[config.mk]
export PLATFORM = ihp-sg13g2
export DESIGN_NAME = spi_sram_target
export DESIGN_NICKNAME = d
export VERILOG_FILES = /design/src/rtl/spi_sram_pkg.sv /design/src/rtl/spi_sram_mem.sv /design/src/rtl/spi_sram_target.sv
export SDC_FILE = /design/constraint.sdc
export NUM_CORES = 2
export LEC_CHECK = 0
export BUFFER_PORTS_ARGS = -buffer_cell sg13g2_buf_2
export CAP_MARGIN = 20
export CORE_MARGIN = 20
export CORE_UTILIZATION = 55
export DETAILED_ROUTE_END_ITERATION = 7
export GPL_ROUTABILITY_DRIVEN = 0
export PLACE_DENSITY = 0.78
export SYNTH_ARGS = -nofsm -noshare
export SYNTH_HDL_FRONTEND = slang
export SYNTH_HIERARCHICAL = 1
export SYNTH_SLANG_ARGS = --single-unit
[constraint.sdc]
create_clock -name clk_i -period 2 [get_ports clk_i]
set_input_delay 0.2 -clock clk_i [delete_from_list [all_inputs] [get_ports clk_i]]
set_output_delay 0.2 -clock clk_i [all_outputs]
set_load 0.01 [all_outputs]
[src/rtl/spi_sram_pkg.sv]
// spi_sram_pkg: command codes and FSM states shared by the SPI SRAM target and its controller
package spi_sram_pkg;

    typedef enum logic [2:0] {CMD, ADDR, READ, WRITE, RDMR, IGNORE} state_t;

    localparam logic [7:0] CMD_READ  = 8'h03;
    localparam logic [7:0] CMD_WRITE = 8'h02;
    localparam logic [7:0] CMD_RDMR  = 8'h05;

endpackage

[src/rtl/spi_sram_mem.sv]
// spi_sram_mem: byte-wide storage with a synchronous write port and a combinational read port
module spi_sram_mem
    import spi_sram_pkg::*;
#(
    parameter int ADDR_WIDTH = 8
) (
    input  logic                  clk_i,
    input  logic                  we,
    input  logic [ADDR_WIDTH-1:0] adr,
    input  logic [7:0]            wdat,
    output logic [7:0]            rdat
);

    logic [7:0] mem [2**ADDR_WIDTH];

    // contents are deliberately never reset, like a real SRAM
    always_ff @(posedge clk_i)
        if (we) mem[adr] <= wdat;

    assign rdat = mem[adr];

endmodule

[src/rtl/spi_sram_target.sv]
// spi_sram_target: SPI mode-0 responder emulating a sequential-mode serial SRAM
module spi_sram_target
    import spi_sram_pkg::*;
#(
    parameter int         ADDR_WIDTH = 8,
    parameter logic [7:0] MODE_VALUE = 8'h40
) (
    input  logic                  clk_i,
    input  logic                  rst_i,
    input  logic                  sck,
    input  logic                  cs_n,
    input  logic                  mosi,
    output logic                  miso,
    output logic                  busy_o,
    output logic                  wr_stb_o,
    output logic [ADDR_WIDTH-1:0] wr_adr_o,
    output logic [7:0]            wr_dat_o
);

    state_t                  state;
    logic                    sck_q;
    logic                    rise;
    logic                    fall;
    logic                    byte_done;
    logic                    mem_we;
    logic                    rd;
    logic                    tx_state;
    logic [2:0]              bit_cnt;
    logic [1:0]              adr_cnt;
    logic [6:0]              shreg;
    logic [7:0]              new_byte;
    logic [7:0]              out_sr;
    logic [7:0]              rdat;
    logic [7:0]              load_byte;
    logic [ADDR_WIDTH-1:0]   ptr;

    assign rise      = sck & ~sck_q & ~cs_n;
    assign fall      = ~sck & sck_q & ~cs_n;
    assign new_byte  = {shreg, mosi};
    assign byte_done = rise && bit_cnt == 3'd7;
    assign mem_we    = byte_done && state == WRITE;
    assign tx_state  = state == READ || state == RDMR;
    assign load_byte = state == READ ? rdat : MODE_VALUE;

    spi_sram_mem #(.ADDR_WIDTH(ADDR_WIDTH)) u_mem (
        .clk_i (clk_i),
        .we    (mem_we),
        .adr   (ptr),
        .wdat  (new_byte),
        .rdat  (rdat)
    );

    // sck history for edge detection and registered select indication
    always_ff @(posedge clk_i or posedge rst_i)
        if (rst_i) begin
            sck_q  <= 1'b0;
            busy_o <= 1'b0;
        end else begin
            sck_q  <= sck;
            busy_o <= ~cs_n;
        end

    // bit shifting, command/address decode, write commit and miso generation
    always_ff @(posedge clk_i or posedge rst_i)
        if (rst_i) begin
            state    <= CMD;
            bit_cnt  <= 3'd0;
            adr_cnt  <= 2'd0;
            shreg    <= 7'd0;
            out_sr   <= 8'd0;
            rd       <= 1'b0;
            ptr      <= '0;
            miso     <= 1'b0;
            wr_stb_o <= 1'b0;
            wr_adr_o <= '0;
            wr_dat_o <= 8'd0;
        end else begin
            wr_stb_o <= 1'b0;
            if (cs_n) begin
                state   <= CMD;
                bit_cnt <= 3'd0;
                miso    <= 1'b0;
            end else begin
                if (rise) begin
                    shreg   <= {shreg[5:0], mosi};
                    bit_cnt <= bit_cnt + 3'd1;
                end
                if (byte_done)
                    case (state)
                        CMD: begin
                            state   <= (new_byte == CMD_READ || new_byte == CMD_WRITE) ? ADDR :
                                       new_byte == CMD_RDMR ? RDMR : IGNORE;
                            rd      <= new_byte == CMD_READ;
                            adr_cnt <= 2'd0;
                        end
                        ADDR: begin
                            // shifting whole bytes through ptr keeps only the implemented low bits
                            ptr     <= ADDR_WIDTH'({ptr, new_byte});
                            adr_cnt <= adr_cnt + 2'd1;
                            if (adr_cnt == 2'd2) state <= rd ? READ : WRITE;
                        end
                        WRITE: begin
                            wr_stb_o <= 1'b1;
                            wr_adr_o <= ptr;
                            wr_dat_o <= new_byte;
                            ptr      <= ptr + 1'b1;
                        end
                        default: ;
                    endcase
                // a fall with bit_cnt at 0 is the first fall after a byte boundary
                if (fall) begin
                    if (tx_state && bit_cnt == 3'd0) begin
                        miso   <= load_byte[7];
                        out_sr <= {load_byte[6:0], 1'b0};
                        if (state == READ) ptr <= ptr + 1'b1;
                    end else if (tx_state) begin
                        miso   <= out_sr[7];
                        out_sr <= {out_sr[6:0], 1'b0};
                    end else
                        miso <= 1'b0;
                end
            end
        end

endmodule

* Word level (Yosys, flattened, before mapping)
Memory sizes are Yosys's and may differ from the RTL's. Cells that the tools add are included.
Operators by class: add/sub/neg operators 3, reductions and logical operators 19, bitwise operators 7, mux-type cells 27, equal/unequal tests 10
Operators by type and width (count):
- $mux W8 | 7
- $mux W3 | 6
- $eq A8 B2 Y1 const B | 2
- $pmux W8 S2 | 1
- $reduce_and A3 Y1 | 5
- $mux W1 | 11
- $reduce_bool A2 Y1 | 5
- $add A8 B1 Y8 const B | 1
- $eq A8 B3 Y1 const B | 1
- $eq A3 B2 Y1 const B | 2
- $eq A3 B3 Y1 const B | 2
- $logic_not A3 Y1 | 2
- $pmux W3 S2 | 1
- $and A1 B1 Y1 | 4
- $pmux W2 S2 | 1
- $add A3 B1 Y3 const B | 1
- $eq A3 B1 Y1 const B | 1
- $logic_and A1 B1 Y1 | 3
- $ne A3 B3 Y1 const B | 1
- $not A1 Y1 | 3
- $reduce_bool A3 Y1 | 1
- $add A2 B1 Y2 const B | 1
- $eq A2 B2 Y1 const B | 1
- $logic_or A1 B1 Y1 | 2
- $reduce_and A2 Y1 | 1
Word-level totals: memories kept 1, flip-flop bits (word level) 52, output and inout port bits 19, input port bits 5, logic and storage cells 80, bits in writable memories 2048
Memory list:
- u_mem.mem | depth 256, bits a word 8, rd ports 1, clocked after memory_dff 0, write ports 1, line spi_sram_mem.sv:14 | logic [7:0] mem [2**ADDR_WIDTH];

* Depth between registers and ports, before layout
depth in word-level cells 8, gate-level depth with buffers 14, gate-level depth less buffers 10

* By module
The synthesis kept the hierarchy.
Modules (own cells, without submodules):
- spi_sram_mem | seq. area each 100329.1 um^2, cells each 5972, area an instance 177159.3 um^2, times used 1
- spi_sram_target | seq. area each 2498.4 um^2, cells each 233, area an instance 4446.7 um^2, times used 1

* Worst setup path after synthesis
OpenSTA, ideal clock, no wires.
kind input port to flip-flop, from in cs_n, to mem u_mem.mem[10][0], stages 14, buffers on the path 5, data required time 1.878 ns, library setup time 0.122 ns, slack 0.287 ns, arrival time 1.590 ns, path through buf_4 nand2b_1 nor4_2 and2_1 inv_1 nor2_1 and2_1 buf_4 nand2_2 buf_4 buf_8 nor2_1 buf_8 mux2_1
Between the ends: cells in the longest elaborated chain, start to end 6
RTL lines:
- from (decl) | line spi_sram_target.sv:11 | input logic cs_n,
- $not A1 Y1 (no source line)
- $and A1 B1 Y1 | line spi_sram_target.sv:37 | assign rise = sck & ~sck_q & ~cs_n;
- $logic_and A1 B1 Y1 | line spi_sram_target.sv:40 | assign byte_done = rise && bit_cnt == 3'd7;
- $logic_and A1 B1 Y1 | line spi_sram_target.sv:41 | assign mem_we = byte_done && state == WRITE;
- named net mem_we | line spi_sram_target.sv:25 | logic mem_we;
- $mux W1 | line spi_sram_mem.sv:18 | if (we) mem[adr] <= wdat;
- $mux W1 (not written as such) | line spi_sram_mem.sv:18
- to (decl) | line spi_sram_mem.sv:14
The timed path passes the listed nets, and every way through them passes these cells.

* Worst setup path after layout
from reg ptr[1], to reg out_sr[7]
Between the ends: cells in the longest elaborated chain, start to end 3
RTL lines:
- from (decl) | line spi_sram_target.sv:35 | logic [ADDR_WIDTH-1:0] ptr;
- from (signal assigned) | line spi_sram_target.sv:98 | ptr <= ADDR_WIDTH'({ptr, new_byte});
- from (signal assigned) | line spi_sram_target.sv:106 | ptr <= ptr + 1'b1;
- from (signal assigned) | line spi_sram_target.sv:115 | if (state == READ) ptr <= ptr + 1'b1;
- $mem_v2 Z256 W8
- named net rdat[6] | line spi_sram_target.sv:33 | logic [7:0] rdat;
- $mux W8 | line spi_sram_target.sv:43 | assign load_byte = state == READ ? rdat : MODE_VALUE;
- $mux W8 | line spi_sram_target.sv:112 | if (tx_state && bit_cnt == 3'd0) begin
- to (signal assigned) | line spi_sram_target.sv:114 | out_sr <= {load_byte[6:0], 1'b0};
- to (signal assigned) | line spi_sram_target.sv:118 | out_sr <= {out_sr[6:0], 1'b0};
- to (decl) | line spi_sram_target.sv:32 | logic [7:0] out_sr;
The timed path passes the listed nets, and every way through them passes these cells. A chain may end at the register's enable or synchronous reset.

==> flow_metrics.tcl <==
set metrics [dict create \
    ctsLongestPathBuffers 4 \
    num_rows 151 \
    yosys.area.top_type "dfrbpq_1" \
    avgRoutedWirePerCell_um 39.7 \
    status "finished with violations" \
    min_path_cells 2 \
    ys_seq_area_share_pct 56.6 \
    yosys_warnings 4 \
    drv_fanout 1 \
    arrival_ns 2.67 \
    cpMaxStageDelayCell "mux4_1" \
    drive_above_1_share_pct 14.3 \
    viasPerCell 6.35 \
    grt.overflow.total 0 \
    min_delay_worst_endpoint "sck_q$_DFF_PP0_" \
    hpwl_um 271000 \
    path_class "reg -> reg" \
    rsz0062_at_grt "true" \
    end_kind "register" \
    die_area_um2 378000 \
    worst_slew_pin_slew_ns 0.524 \
    finalCritPeriodShare_pct 116 \
    vias 58247 \
    cts_tree "done" \
    cts_buffers 344 \
    hold_viol_final 0 \
    metal2Wirelength_um 186000 \
    reg2reg_slack_ns -0.32 \
    cp.buffers_inverters 8 \
    min_from "sck" \
    grt_max_degree 17 \
    finClkSkew_ns 0.0259 \
    synth.avg_cell_area_um2 29.3 \
    io_pins 24 \
    finalSetupViolCount 8 \
    relSlewSlack_pct 79.1 \
    clk_pin_slew_ns 0.03 \
    drc 0 \
    cp_data_required_time_ns 2.35 \
    clock_latency_ns 0.47 \
    critPathMaxStageDelay_ns 0.29 \
    layout.cells.non_filler 9176 \
    peakVddDrop_mv 13.6 \
    nets 9161 \
    reg2reg_depth 15 \
    final_max_slew_viol_count 0 \
    antenna_found_initial 2 \
    dr.first_iter.drc_count 2813 \
    path_cells "buf_8 > buf_16 > buf_16 > buf_1 > mux4_1 > mux4_1 > buf_4 > a22oi_1 > buf_2 > nand4_1 > buf_2 > or2_1 > inv_1 > a22oi_1 > mux2_1" \
    wl_metal4_um 12700 \
    drt.antenna.violating_nets 0 \
    layout_min_cycle_time_ns 2.32 \
    synth_common_cells "mux2_1 (2103), dfrbpq_1 (2099), mux4_1 (619)" \
    fmax_mhz 431 \
    syn2layout_area_growth_pct 21.1 \
    clockRootBuffer "buf_16" \
    grt_pass1_wl_um 530000 \
    drtPass1Iterations 5 \
    r2r_start "ptr[1]$_DFFE_PP0N_" \
    critPathTopFamily "buffers and inverters" \
    hold_ws_ns 0.254 \
    die_w_um 615 \
    hold_path_class "in -> reg" \
    grt_pass1_vias 63262 \
    max-cap-violations 0 \
    post-route-util_pct 67.1 \
    pwr_density_cell_nw_per_um2 467 \
    nFillCells 13133 \
    wl_um 365000 \
    cts_max_level 6 \
    worst_slack_ns -0.320 \
    tns_ns -1.46 \
    ys.flop_type "dfrbpq_1" \
    cp-start-kind "register" \
    synthTopCellsByArea "dfrbpq_1 (57%), mux2_1 (21%), mux4_1 (13%)" \
    coreArea_um2 328000 \
    grt_usage_pct 12.1 \
    die_y_um 615 \
    cp_max_fo 4 \
    ys_seq_elements 2099 \
    synth_top_area_share_pct 56.6 \
    p_leak_nw 8610 \
    synth.most_common_cell "mux2_1" \
    finalPower_mw 103 \
    wl_metal3_um 165000 \
    dp_cells 8787 \
    antenna_cells 0 \
    rr_endpoint "out_sr[7]$_DFFE_PP0P_" \
    netlist_instances 6205 \
    violations "max-fanout violations, negative setup slack" \
    port_buffers 23 \
    synth_area_um2 182000 \
    ys_types 42 \
    initial_core_util_pct 55.4 \
    cts.sinks 2099 \
    tapcell.inserted 0 \
]
worst max-delay path by stage:
stage                        from                          to  cells after the start
6_report       ptr[1]$_DFFE_PP0N_       out_sr[7]$_DFFE_PP0P_                     15
5_1_grt        ptr[1]$_DFFE_PP0N_       out_sr[3]$_DFFE_PP0P_                     13
4_1_cts        ptr[1]$_DFFE_PP0N_       out_sr[3]$_DFFE_PP0P_                     13
3_5_place_dp   ptr[1]$_DFFE_PP0N_       out_sr[7]$_DFFE_PP0P_                     14
3_3_place_gp   ptr[1]$_DFFE_PP0N_       out_sr[3]$_DFFE_PP0P_                     13
2_1_floorplan                cs_n  u_mem/mem[10][0]$_DFFE_PP_                     14
cell type report:
| type | instances | area [um^2] | area share [%] |
|---|---|---|---|
| Sequential cell | 2099 | 103000 | 46.8 |
| Timing Repair Buffer | 1313 | 17900 | 8.15 |
| Tie cell | 2048 | 14900 | 6.76 |
| Multi-Input combinational cell | 3333 | 67600 | 30.7 |
| Clock buffer | 366 | 16600 | 7.55 |
| Inverter | 17 | 122 | 0.0553 |
logic make-up (layout without fill, tap and decap cells):
logic type	count (synthesis)	after routing	synth area share, %
xor+xnor	4	4	0.0320
other cells	1	2048	0.00400
simple gates	490	490	2.47
mux	2722	2722	34.0
buf+inv	772	1696	6.19
compound gates	117	117	0.679
flops	2099	2099	56.6
registers in the layout (all words and copies together) (netlist names):
register,flops
wr_stb_o,1
wr_adr_o,8
out_sr,7
u_mem/mem,2048
rd,1
ptr,8
miso,1
wr_dat_o,8
bit_cnt,3
shreg,7
sck_q,1
adr_cnt,2
state,3
busy_o,1
metal layers:
layer	GRT usage (%)	up-vias	share of wire (%)
Metal1	-	29103	-
Metal2	28.2	27925	51
Metal3	20.1	1150	45
Metal4	0.734	69	3.5
Metal5	0.0806	-	0.34
report_power, final:
group	internal [mW]	switching (mW)	total, mW
Combinational	1.35	4.28	5.63
Clock	26.6	13.1	39.7
Sequential	57.1	0.239	57.3
Total	85.0	17.6	103
through the flow:
stage	area [um^2]	setup WS, ns
after floorplan	196000	0.287
after global placement	202000	-0.446
after detailed placement	202000	-0.459
after CTS	220000	-0.305
after global routing	220000	-0.412
final	220000	-0.320
what timing repair did:
action	4_1_cts	5_1_grt
setup endpoints to repair	586	624
setup buffers	13	7
gates resized for setup	58	48
pin swaps	13	13
endpoints found under the hold margin	15	0
hold buffers	3	0
placed cells by master (no fill, tap or decap), types with 4 or more instances in the layout:
master	Yosys	routed
buf_1	248	552
and2_2	0	7
or2_1	8	8
nor4_2	4	4
a22oi_1	71	71
inv_2	5	4
a21oi_1	19	19
nand2_1	77	66
mux4_1	619	619
nand2b_1	15	15
o21ai_1	18	18
nor4_1	9	9
or3_1	5	5
and2_1	24	17
nor2_1	139	132
nor2b_1	9	9
dfrbpq_1	2099	2095
nand2_2	41	52
nor2_2	97	104
buf_4	279	130
and4_1	4	4
inv_1	10	9
a221oi_1	6	6
dfrbpq_2	0	4
nor3_1	6	5
inv_4	2	4
tiehi	1	2048
buf_16	33	395
buf_8	139	360
nand3_1	24	24
nand4_1	17	17
mux2_1	2103	2100
buf_2	56	239
(Power assumes the default switching activity.)
